**config.mk**
```make
export PLATFORM = ihp-sg13g2
export DESIGN_NAME = univ_shift_reg
export DESIGN_NICKNAME = d
export VERILOG_FILES = /design/src/rtl/univ_shift_pkg.sv /design/src/rtl/univ_shift_reg_dff.sv /design/src/rtl/univ_shift_reg.sv
export SDC_FILE = /design/constraint.sdc
export NUM_CORES = 1
export LEC_CHECK = 0
export BUFFER_PORTS_ARGS = -buffer_cell sg13g2_buf_2
export CAP_MARGIN = 30
export CORE_MARGIN = 18
export CORE_UTILIZATION = 50
export DETAILED_ROUTE_END_ITERATION = 12
export PLACE_DENSITY_LB_ADDON = 0.25
export SETUP_SLACK_MARGIN = 0.02
export SYNTH_ARGS = -nofsm -noshare
export SYNTH_HDL_FRONTEND = slang
export SYNTH_SLANG_ARGS = --single-unit
```
**constraint.sdc**
```tcl
create_clock -name clk -period 1.15 [get_ports clk]
set_clock_uncertainty 0.05 [all_clocks]
set_input_delay 0.115 -clock clk [delete_from_list [all_inputs] [get_ports clk]]
set_output_delay 0.115 -clock clk [all_outputs]
set_load 0.01 [all_outputs]
```
**src/rtl/univ_shift_pkg.sv**
```systemverilog
// Shared types and next-bit helper for the universal shift register.
package univ_shift_pkg;

  typedef enum logic [2:0] {
    M_HOLD = 3'd0,
    M_LOAD = 3'd1,
    M_SHL  = 3'd2,
    M_SHR  = 3'd3,
    M_ROL  = 3'd4,
    M_ROR  = 3'd5,
    M_ASR  = 3'd6,
    M_CLR  = 3'd7
  } mode_e;

  typedef enum logic {
    S_IDLE  = 1'b0,
    S_BURST = 1'b1
  } state_e;

  function automatic logic is_shift(mode_e m);
    return (m inside {M_SHL, M_SHR, M_ROL, M_ROR, M_ASR});
  endfunction

  // lo/hi are the already-resolved bits arriving from below/above
  function automatic logic next_bit(
    mode_e m,
    logic  cur,
    logic  ld,
    logic  lo,
    logic  hi
  );
    logic r;
    r = cur;
    case (m)
      M_HOLD: r = cur;
      M_LOAD: r = ld;
      M_SHL,
      M_ROL:  r = lo;
      M_SHR,
      M_ROR,
      M_ASR:  r = hi;
      M_CLR:  r = 1'b0;
      default: r = cur;
    endcase
    return r;
  endfunction

endpackage

```
**src/rtl/univ_shift_reg_dff.sv**
```systemverilog
// One-bit D flip-flop cell with synchronous
// active-high reset and enable.
module dff_sync_reset_en #(
  parameter logic RST_BIT = 1'b0
) (
  input  logic clk,
  input  logic reset,
  input  logic en,
  input  logic d,
  output logic q
);

  always_ff @(posedge clk) begin
    if (reset)   q <= RST_BIT;
    else if (en) q <= d;
  end

endmodule

```
**src/rtl/univ_shift_reg.sv**
```systemverilog
// Universal shift register with counted
// burst engine (start/busy/done).
module univ_shift_reg
  import univ_shift_pkg::*;
#(
  parameter int             WIDTH     = 8,
  parameter logic [WIDTH-1:0] RESET_VAL = '0,
  localparam int            CNT_W     = $clog2(WIDTH + 1)
) (
  input  logic             clk,
  input  logic             reset,
  input  logic [2:0]       mode,
  input  logic [WIDTH-1:0] d_in,
  input  logic             ser_in_l,
  input  logic             ser_in_r,
  input  logic             start,
  input  logic [CNT_W-1:0] shift_cnt,
  output logic [WIDTH-1:0] q_out,
  output logic             ser_out_l,
  output logic             ser_out_r,
  output logic             busy,
  output logic             done
);

  state_e           state_q, state_d;
  mode_e            mode_q, mode_d;
  logic [CNT_W-1:0] cnt_q, cnt_d;
  logic             done_q, done_d;
  mode_e            op;
  mode_e            mode_in;
  logic [CNT_W-1:0] n_sat;
  logic [WIDTH-1:0] q;

  assign mode_in = mode_e'(mode);
  assign n_sat   = (shift_cnt > CNT_W'(WIDTH))
                 ? CNT_W'(WIDTH) : shift_cnt;

  always_comb begin
    state_d = state_q;
    mode_d  = mode_q;
    cnt_d   = cnt_q;
    done_d  = 1'b0;
    op      = M_HOLD;
    unique case (state_q)
      S_IDLE: begin
        if (start && is_shift(mode_in)) begin
          // accepting edge performs no operation
          if (n_sat == '0) begin
            done_d = 1'b1;
          end else begin
            mode_d  = mode_in;
            cnt_d   = n_sat;
            state_d = S_BURST;
          end
        end else begin
          op = mode_in;
        end
      end
      S_BURST: begin
        op    = mode_q;
        cnt_d = cnt_q - CNT_W'(1);
        if (cnt_q == CNT_W'(1)) begin
          state_d = S_IDLE;
          done_d  = 1'b1;
        end
      end
      default: state_d = S_IDLE;
    endcase
  end

  always_ff @(posedge clk) begin
    if (reset) begin
      state_q <= S_IDLE;
      mode_q  <= M_HOLD;
      cnt_q   <= '0;
      done_q  <= 1'b0;
    end else begin
      state_q <= state_d;
      mode_q  <= mode_d;
      cnt_q   <= cnt_d;
      done_q  <= done_d;
    end
  end

  genvar i;
  generate
    for (i = 0; i < WIDTH; i++) begin : g_bit
      logic lo, hi, nb;
      if (i == 0) begin : g_lo_edge
        assign lo = (op == M_ROL) ? q[WIDTH-1] : ser_in_l;
      end else begin : g_lo_mid
        assign lo = q[i-1];
      end
      if (i == WIDTH - 1) begin : g_hi_edge
        assign hi = (op == M_ROR) ? q[0]
                  : (op == M_ASR) ? q[WIDTH-1]
                  : ser_in_r;
      end else begin : g_hi_mid
        assign hi = q[i+1];
      end
      assign nb = next_bit(op, q[i], d_in[i], lo, hi);
      dff_sync_reset_en #(
        .RST_BIT (RESET_VAL[i])
      ) u_cell (
        .clk   (clk),
        .reset (reset),
        .en    (op != M_HOLD),
        .d     (nb),
        .q     (q[i])
      );
    end
  endgenerate

  assign q_out     = q;
  assign ser_out_l = q[WIDTH-1];
  assign ser_out_r = q[0];
  assign busy      = (state_q == S_BURST);
  assign done      = done_q;

endmodule

```
Word-level counts from Yosys, hierarchy flattened:

Index checks and enable logic that the tools add are counted.

* flip-flop bits (word level): 17
* bits of input ports: 20
* output and inout bits: 12
* logic and storage cells: 69

* $add $sub $neg: 1
* magnitude comparators: 1
* equal/unequal tests: 16
* muxes and demuxes: 25
* bitwise operators: 3
* reduce and logical (&&, ||, !) cells: 11

Operators with widths (count)
* $pmux 1 s4: 8
* $eq 3x3->1 const B: 7
* $eq 3x2->1 const B: 4
* $mux 4: 3
* $mux 1: 9
* $pmux 4 s2: 1
* $pmux 3 s2: 1
* $reduce_and 3->1: 2
* $reduce_bool 5->1: 1
* $eq 4x1->1 const B: 1
* $gt 4x4->1 const B: 1
* $logic_not 4->1: 1
* $ne 2x2->1 const B: 2
* $pmux 1 s2: 2
* $reduce_and 2->1: 2
* $sub 4x1->4 const B: 1
* $eq 3x1->1 const B: 1
* $logic_not 3->1: 1
* $mux 3: 1
* $ne 3x3->1 const B: 1
* $not 1->1: 3
* $reduce_bool 3->1: 1
* $reduce_or 3->1: 1
* $reduce_or 2->1: 1
* $logic_and 1x1->1: 1

Logic depth before layout (Yosys ltp):

Gate-level depths: netlist of run 1.

* word-level depth: 9
* gate-level depth with buffers: 9
* mapped depth without buffers: 6

Modules after synthesis:

A second synthesis of run 1 with hierarchy kept.

* cell total of the unflattened synthesis: 163
* area total of the unflattened synthesis: 2375.0 um2

By module, submodules not included
* univ_shift_reg: instances 1, cells an instance 123, area an instance 1678.2 um2, sequential area each 440.9 um2
* dff_sync_reset_en: instances 8, cells an instance 5, area an instance 87.1 um2, sequential area each 49.0 um2

Worst setup path after synthesis of run 1:

OpenSTA, ideal clock, no wires.

* path type: register to register
* from: register state_q, in the netlist busy
* to: register g_bit[1].u_cell.q
* setup time: 0.136 ns
* arrival time: 1.100 ns
* required time: 0.964 ns
* setup slack: -0.135 ns
* cell stages (with the launch flop): 9
* path buffers: 3
* period minus slack after synthesis: 1.285 ns
* path through: dfrbpq_1 -> buf_16 -> nor2b_1 -> a221oi_1 -> buf_2 -> xnor2_1 -> buf_8 -> a221oi_1 -> nor4_2

* longest elaborated chain between the ends: 5
* elaborated cells between the ends (all ways): 16
* classes of those cells: eq/ne (7); mux (2); bitwise (2); reduce/logical (5)

RTL lines
* from (decl): RTL line univ_shift_reg.sv:25 `state_e state_q, state_d;`
* from (signal assigned): RTL line univ_shift_reg.sv:78 `state_q <= state_d;`
* $not 1->1
* $pmux 3 s2 *: RTL line univ_shift_reg.sv:44 `unique case (state_q)`
* $eq 3x3->1 (tied with other cells): RTL line univ_shift_pkg.sv:34 `case (m)`
* $reduce_or 3->1 (tied with other cells): RTL line univ_shift_pkg.sv:34
* $pmux 1 s4 / $reduce_and 2->1 (equally long branches)
* to (signal assigned): RTL line univ_shift_reg_dff.sv:14 `if (reset) q <= RST_BIT;`
* to (signal assigned): RTL line univ_shift_reg_dff.sv:15 `else if (en) q <= d;`
* to (decl): RTL line univ_shift_reg_dff.sv:10 `output logic q`

Mark *: on every way between the ends. The rest lies on a longest branch, timed or not.
A chain may end at the register's enable or synchronous reset.

Worst setup path in the final report of run 1:

* from: register state_q, in the netlist busy
* to: register g_bit[0].u_cell.q

* longest elaborated chain between the ends: 5
* elaborated cells between the ends (all ways): 17
* classes of those cells: eq/ne (7); mux (3); bitwise (2); reduce/logical (5)

RTL lines (RTL line)
* $not 1->1
* $pmux 3 s2 *: univ_shift_reg.sv:44
* $eq 3x3->1 (tied with other cells): univ_shift_pkg.sv:34
* $reduce_or 3->1 (tied with other cells): univ_shift_pkg.sv:34
* $pmux 1 s4 / $reduce_and 2->1 (equally long branches)
* to (signal assigned): univ_shift_reg_dff.sv:14
* to (signal assigned): univ_shift_reg_dff.sv:15
* to (decl): univ_shift_reg_dff.sv:10

Marked as above.

==> flow_summary.yaml, run 1 <==
status:
  outcome: "complete, but fails checks"
  violations: "setup timing"
global_route:
  metal4_usage: 0.00317
  grt_max_degree: 9
  metal2_usage: 0.184
  grt_pass1_vias: 1373
  grt.metal3_usage: 0.0990
  antenna_found_initial: 0
  grt_util_all_layers: 0.0686
  grt_pass1_wl_um: 8160
  top_usage_layer: "Metal2"
  overflow: 0
yosys:
  synthesis.area_um2: 2310
  ys_types: 34
  synth_top_cell_by_area: "dfrbpq_1"
  syn_avg_cell_area_um2: 14.5
  synthTopCellsByCount: "20 x nor2_1, 17 x dfrbpq_1, 13 x buf_1, 12 x a21oi_1, 11 x a221oi_1"
  ys_seq_area_frac: 0.361
  syn_inst: 159
  synthFlopType: "dfrbpq_1"
  ys_ff_latch: 17
  yosysWarnings: 1
  yosysTopAreaCellShare: 0.361
  yosys.cell_count.top_type: "nor2_1"
  netlist_top_cells_area: "dfrbpq_1 36%, a221oi_1 6.9%, nor2_1 6.3%"
sta:
  slew_viol_final: 0
  max-slew-margin-rel: 0.908
  setup_ws_ps: -140
  final-setup-viol-count: 8
  fin_crit_sh: 1.12
  max_slew.worst_pin.slew_ps: 229
  rsz0062_at_grt: "true"
  final_hold_viol_count: 0
  drv_fanout: 0
  setup_tns_ps: -1000
  whs_ps: 84.3
  max_freq_mhz: 775
  min_period_ps: 1290
route:
  drc: 0
  totalWireLength_um: 5030
  postRouteAntennaNets: 0
  wire_per_inst_um: 21.0
  drtIter0Drc: 87
  vias: 1344
  vias_per_cell: 5.60
  first_pass_iters: 4
pwr:
  ir_drop_mv: 5.13
  p_per_area_nw_per_um2: 580
  p_clk_frac: 0.140
  p_int_uw: 1250
  p_sw_uw: 473
  switching_share: 0.274
  leakage_uw: 0.103
  p_seq_frac: 0.549
  combPwrFrac: 0.311
placement:
  placed_cell_area_um2: 2830
  dp_hpwl_um: 3990
  portBuffers: 31
  gp_congestion: 0.508
  dp.cells: 226
worst_setup_path:
  cp-end-kind: "register"
  crit_family: "buffers and inverters"
  path_buf_inv: 4
  slowest_delay_ps: 230
  path_cells: "buf_1, buf_8, nor2_1, a221oi_1, buf_2, buf_2, nand3_1, nand2b_1, o21ai_1, a221oi_1"
  start_kind: "register"
  arrival_ps: 1290
  cp_data_required_time_ps: 1150
  crit_fanout: 7
  cp_slowest_cell: "dfrbpq_2"
  critPathKind: "reg -> reg"
cells_and_area:
  fin_area_um2: 2980
  diodes: 0
  area_growth_pct: 28.9
  fin_nets: 259
  drive_above_1_share: 0.304
  fin_util: 0.684
  ff_latch_area_um2: 835
  multi_input_area_um2: 1230
  n_fill_cell: 220
  final_cells: 240
cts:
  clock-sinks: 17
  root_buffer: "buf_2"
  path_clk_slew_ps: 60
  insertion_delay_ps: 200
  cts_tree: "done"
  htreeDepth: 2
  cts_made_buffers: 5
  clockBufferDepth: 2
die:
  die_y_um: 104
  core_um2: 4350
  fp.dieArea_um2: 10800
  fp.dieW_um: 104
  rows: 17
  initial_core_util: 0.531
  num_tap_cells: 0
  io_pins: 32
hold_path:
  hp-class: "in -> reg"
job:
  cap_violations: 0
[per-layer routing]
layer / part of all wire / routed length [um]
Metal3: 0.39 / 1950
Metal2: 0.57 / 2840
Metal4: 0.047 / 237
Metal5: 0 / 0
[cells by family after synthesis]
| family | share of synthesized area |
|---|---|
| other cells | 0.00314 |
| compound gates | 0.189 |
| xor+xnor | 0.0189 |
| mux | 0.0157 |
| buf+inv | 0.105 |
| flops | 0.361 |
| simple gates | 0.307 |
[path summary, 6_finish.rpt]
kind             start                end  slack (ps)  cells after the start
max               busy  g_bit[0].u_cell.q        -140                     10
min            mode[1]          mode_q[1]          80                      3
max reg2reg       busy  g_bit[0].u_cell.q        -140                     10
min reg2reg  mode_q[2]          mode_q[2]         280                      2
[flip-flops by register name, summed over array words and instances (netlist names)]
register	flops
cnt_q	4
mode_q	3
busy	1
g_bit.u_cell.q	8
done	1
[tightest hold or removal path: cells and delay by family]
family,cells,cell delay (ps)
and+or+nand+nor,1,40
AOI/OAI and AO/OA,1,50
buffers and inverters,1,100
[per-stage QoR]
stage | total power, uW | setup WS (ps)
floorplan | 1310 | -93.1
global placement | 1440 | -78.9
detailed placement | 1460 | -114
CTS | 1720 | -94.3
global route | 1830 | -275
finish | 1730 | -140
[timing repair]
action                                  4_1_cts  5_1_grt
gates resized for setup                       7        2
endpoints found under the setup margin        8        9
setup buffers                                 3        2
pin swaps                                     7        2
hold buffers                                  1        0
hold endpoints to repair                      2        0
[placed cells by master, fill, tap and decap left out, types with 3 or more instances in the layout]
master,count
or2_1,3
buf_1,24
inv_1,12
dfrbpq_1,16
a21oi_1,11
o21ai_1,9
nor3_1,5
nand3_1,3
nand2_1,7
a22oi_1,4
nand2b_2,4
tiehi,17
xnor2_1,3
nor2_1,20
nor4_2,6
buf_2,51
a221oi_1,11
nor2b_1,3
nand2b_1,9
a21oi_2,4
[power groups by stage]
stage | sequential, uW | combinational, uW | clock, uW
CTS | 947 | 520 | 255
global route | 953 | 589 | 290
detailed placement | 960 | 500 | 0
finish | 949 | 536 | 242
floorplan | 945 | 362 | 0
global placement | 957 | 483 | 0
[area by class of cell]
type                       instances  area share
inverter                          10      0.0189
clock inverter                     3     0.00549
tie                               17      0.0415
clock buffer                       5      0.0152
sequential                        17       0.280
timing repair buffer              74       0.225
multi-input combinational        114       0.413
Note: power is estimated with default switching activity, not from simulation.
==> run 2, diff against run 1 <==
--- a/config.mk
+++ b/config.mk
@@ -5,7 +5,7 @@
 export SDC_FILE = /design/constraint.sdc
 export NUM_CORES = 1
 export LEC_CHECK = 0
-export BUFFER_PORTS_ARGS = -buffer_cell sg13g2_buf_2
+export BUFFER_PORTS_ARGS = -buffer_cell sg13g2_buf_4
 export CAP_MARGIN = 30
 export CORE_MARGIN = 18
 export CORE_UTILIZATION = 50
==> flow_summary.yaml, run 2 (synthesis results as in run 1) <==
sta:
  max-slew-margin-rel: 0.909
  max_slew.worst_pin.slew_ps: 229
  max_freq_mhz: 752
  min_period_ps: 1330
  rsz0062_at_grt: "true"
  fin_crit_sh: 1.16
  setup_ws_ps: -179
  final-setup-viol-count: 8
  drv_fanout: 0
  final_hold_viol_count: 0
  slew_viol_final: 0
cells_and_area:
  diodes: 0
  fin_nets: 271
  largestRegisters: "g_bit.u_cell.q x8, cnt_q x4, mode_q x3"
  fin_area_um2: 3310
  final_cell_mix: "32 x buf_4, 32 x buf_1, 22 x buf_2"
  largest_register_ffs: 8
  top_register: "g_bit.u_cell.q"
  area_growth_pct: 43.5
  drive_above_1_share: 0.321
pwr:
  combPwrFrac: 0.349
  ir_drop_mv: 5.22
  p_seq_frac: 0.518
  p_clk_frac: 0.133
  power_uw: 1830
  switching_share: 0.274
  p_int_uw: 1330
  leakage_uw: 0.0898
  p_per_area_nw_per_um2: 553
  p_sw_uw: 502
global_route:
  antenna_found_initial: 0
  overflow: 0
  grt_util_all_layers: 0.0724
  grt_max_degree: 9
  grt_pass1_wl_um: 8780
  grt_pass1_vias: 1429
worst_setup_path:
  cp-end-kind: "register"
  start_kind: "register"
  crit_fanout: 6
  r2r_cells: 8
  cp_data_required_time_ps: 1150
  arrival_ps: 1330
  critPathKind: "reg -> reg"
cts:
  path_clk_slew_ps: 60
  insertion_delay_ps: 190
  clock-sinks: 17
  cts_made_buffers: 5
  cts_tree: "done"
  htreeDepth: 2
  root_buffer: "buf_2"
  clockBufferDepth: 2
route:
  drc: 0
  vias: 1504
  drtIter0Drc: 130
  totalWireLength_um: 5600
  vias_per_cell: 5.97
  first_pass_iters: 4
  postRouteAntennaNets: 0
  wire_per_inst_um: 22.2
die:
  core_um2: 4350
  num_tap_cells: 0
  fp.dieW_um: 104
  die_y_um: 104
  io_pins: 32
  rows: 17
  fp.dieArea_um2: 10800
  initial_core_util: 0.531
placement:
  dp_hpwl_um: 3980
  placed_cell_area_um2: 2990
  portBuffers: 31
  gp_congestion: 0.510
hold_path:
  hp-class: "in -> reg"
  holdPathStages: 3
status:
  violations: "setup timing"
  outcome: "complete, but fails checks"
job:
  cap_violations: 0
[run 2: cell type report]
type	instances	area [um^2]
multi-input combinational	114	1250
timing repair buffer	86	983
inverter	10	56.2
clock inverter	3	16.3
clock buffer	5	45.4
sequential	17	835
tie	17	123
fill	192	1040
[run 2: path summary, 6_finish.rpt]
path / start / endpoint / slack, ps
max: busy / g_bit[0].u_cell.q / -180
min: shift_cnt[3] / cnt_q[3] / 110
max reg2reg: busy / g_bit[0].u_cell.q / -180
min reg2reg: mode_q[0] / mode_q[0] / 300
[run 2: timing repair]
item	4_1_cts	5_1_grt
pin swaps	6	9
resized for setup	9	14
hold buffers	1	0
hold endpoints to repair	1	0
setup endpoints to repair	9	15
setup buffers	12	4
[run 2: through the flow]
stage	hold WS, ps	instances	setup TNS [ps]	utilization	setup WS, ps
after global placement	198	228	-987	0.688	-168
after global routing	108	252	-2050	0.761	-269
final	108	252	-1270	0.761	-179
after detailed placement	203	228	-1880	0.688	-224
after CTS	95.6	249	-872	0.742	-117
after floorplan	171	175	-671	-	-93.1
[run 2: power groups by stage]
| stage | sequential (uW) | clock, uW | combinational, uW |
|---|---|---|---|
| after CTS | 948 | 247 | 594 |
| after detailed placement | 962 | 0 | 537 |
| final | 950 | 244 | 639 |
| after global routing | 955 | 277 | 697 |
| after global placement | 959 | 0 | 520 |
| after floorplan | 945 | 0 | 362 |
[run 2: layer usage]
metal / vias up / wire, um / GRT usage
Metal2: 690 / 3070 / 0.207
Metal4: 0 / 399 / 0.00272
Metal5: - / 0 / 0
Metal1: 731 / - / -
Metal3: 83 / 2140 / 0.0956
[run 2: critical path, cell delays in order (launching register included)]
cell and delay [ps]:
dfrbpq_2 230, buf_2 90, a221oi_1 220, buf_2 160
buf_8 80, nand3_1 70, nand2b_1 60, o21ai_1 70
a221oi_1 140
==> run 3, diff against run 2 <==
--- a/config.mk
+++ b/config.mk
@@ -8,7 +8,7 @@
 export BUFFER_PORTS_ARGS = -buffer_cell sg13g2_buf_4
 export CAP_MARGIN = 30
 export CORE_MARGIN = 18
-export CORE_UTILIZATION = 50
+export CORE_UTILIZATION = 30
 export DETAILED_ROUTE_END_ITERATION = 12
 export PLACE_DENSITY_LB_ADDON = 0.25
 export SETUP_SLACK_MARGIN = 0.02
==> flow_summary.yaml, run 3 (synthesis results as in run 1) <==
global_route:
  grt_pass1_vias: 1354
  grt_pass1_wl_um: 7930
  grt_util_all_layers: 0.0459
  antenna_found_initial: 0
  overflow: 0
  grt_max_degree: 9
cells_and_area:
  ff_latch_area_um2: 835
  n_fill_cell: 475
  top_register: "g_bit.u_cell.q"
  largestRegisters: "g_bit.u_cell.q x8, cnt_q x4, mode_q x3"
  fin_area_um2: 3200
  final_cells: 243
  final_cell_mix: "39 x buf_4, 30 x buf_1, 20 x nor2_1"
  fin_nets: 262
  multi_input_area_um2: 1250
  area_growth_pct: 38.7
  diodes: 0
  largest_register_ffs: 8
  drive_above_1_share: 0.309
  final_common_cell: "buf_4"
sta:
  max-slew-margin-rel: 0.893
  max_freq_mhz: 789
  rsz0062_at_grt: "true"
  min_period_ps: 1270
  whs_ps: 92.6
  max_slew.worst_pin.slew_ps: 269
  final_hold_viol_count: 0
  fin_crit_sh: 1.10
  drv_fanout: 0
  final-setup-viol-count: 8
  slew_viol_final: 0
  setup_ws_ps: -117
placement:
  place_ws_ps: -197
  gp_congestion: 0.486
  dp.cells: 226
  portBuffers: 31
  placed_cell_area_um2: 3000
  dp_hpwl_um: 3830
worst_setup_path:
  r2r_cells: 8
  cp_common_cell: "buf_1"
  cp_slowest_cell: "dfrbpq_2"
  rr_startpoint: "busy"
  cp-end-kind: "register"
  slowest_delay_ps: 220
  cp-endpoint: "g_bit[1].u_cell.q"
  path_depth: 8
  crit_fanout: 7
  arrival_ps: 1270
  reg2reg_slack_ps: -120
  crit_start: "busy"
  cp_data_required_time_ps: 1160
  critPathKind: "reg -> reg"
  r2r-end: "g_bit[1].u_cell.q"
  start_kind: "register"
  crit_family: "buffers and inverters"
  path_buf_inv: 3
  path_cells: "buf_1, nand2b_2, o21ai_1, xnor2_1, buf_2, buf_1, a221oi_1, nor4_2"
cts:
  cts_made_buffers: 5
  clockBufferDepth: 2
  cts_tree: "done"
  htreeDepth: 2
  insertion_delay_ps: 190
  clock-sinks: 17
  root_buffer: "buf_4"
  path_clk_slew_ps: 40
  hold_buffers: 0
pwr:
  p_sw_uw: 470
  p_clk_frac: 0.170
  leakage_uw: 0.267
  switching_share: 0.254
  ir_drop_mv: 2.90
  p_per_area_nw_per_um2: 577
  p_seq_frac: 0.517
  p_int_uw: 1380
  power_uw: 1850
  combPwrFrac: 0.314
die:
  fp.dieArea_um2: 15300
  die_y_um: 124
  io_pins: 32
  num_tap_cells: 0
  core_um2: 7260
  rows: 22
  initial_core_util: 0.318
  fp.dieW_um: 124
route:
  vias: 1306
  drc: 0
  postRouteAntennaNets: 0
  first_pass_iters: 4
  totalWireLength_um: 4880
  vias_per_cell: 5.37
  wire_per_inst_um: 20.1
  drtIter0Drc: 60
status:
  outcome: "complete, but fails checks"
  violations: "setup timing"
job:
  cap_violations: 0
hold_path:
  hp-class: "in -> reg"
-- run 3: final cells by class --
class | instances | area share
clock buffers | 5 | 0.0227
multi-input cells | 114 | 0.392
tie cells | 17 | 0.0385
flip-flops and latches | 17 | 0.261
inverters | 10 | 0.0176
clock inverters | 3 | 0.00510
repair buffers | 77 | 0.264
-- run 3: worst min-delay path: cells and delay by family --
kind            cells  cell delay, ps
compound gates      2             120
buf+inv             1              70
-- run 3: stage by stage --
| step | utilization | setup TNS (ps) |
|---|---|---|
| floorplan | - | -671 |
| global placement | 0.412 | -1060 |
| detailed placement | 0.412 | -1160 |
| CTS | 0.436 | -717 |
| global route | 0.441 | -1670 |
| finish | 0.441 | -823 |
-- run 3: what timing repair did --
| action | CTS | global route |
|---|---|---|
| cloned | 0 | 0 |
| setup buffers | 8 | 2 |
| setup endpoints to repair | 8 | 10 |
| pin swaps | 6 | 3 |
| resized for setup | 6 | 5 |
-- run 3: how the worst min path moves through the flow --
stage                      start   endpoint  slack [ps]  cells past startpoint
floorplan                mode[0]  mode_q[0]         170                      2
finish              shift_cnt[3]   cnt_q[3]          90                      3
global route        shift_cnt[3]   cnt_q[3]         110                      3
CTS                 shift_cnt[3]   cnt_q[3]          90                      3
global placement       mode_q[0]  mode_q[0]         290                      2
detailed placement     mode_q[0]  mode_q[0]         280                      2
-- run 3: metal layers --
metal   GRT usage  vias to the layer above  routed length [um]
Metal1          -                      717                   -
Metal2      0.116                      568                2620
Metal3     0.0729                       19                2180
Metal4          0                        2                  86
Metal5          0                        -                   0
-- run 3: power groups by stage --
stage          combinational [uW]  clock [uW]  sequential [uW]
2_1_floorplan                 362           0              945
3_3_place_gp                  532           0              964
3_5_place_dp                  535           0              963
4_1_cts                       573         326              955
5_1_grt                       635         355              964
6_report                      580         313              955
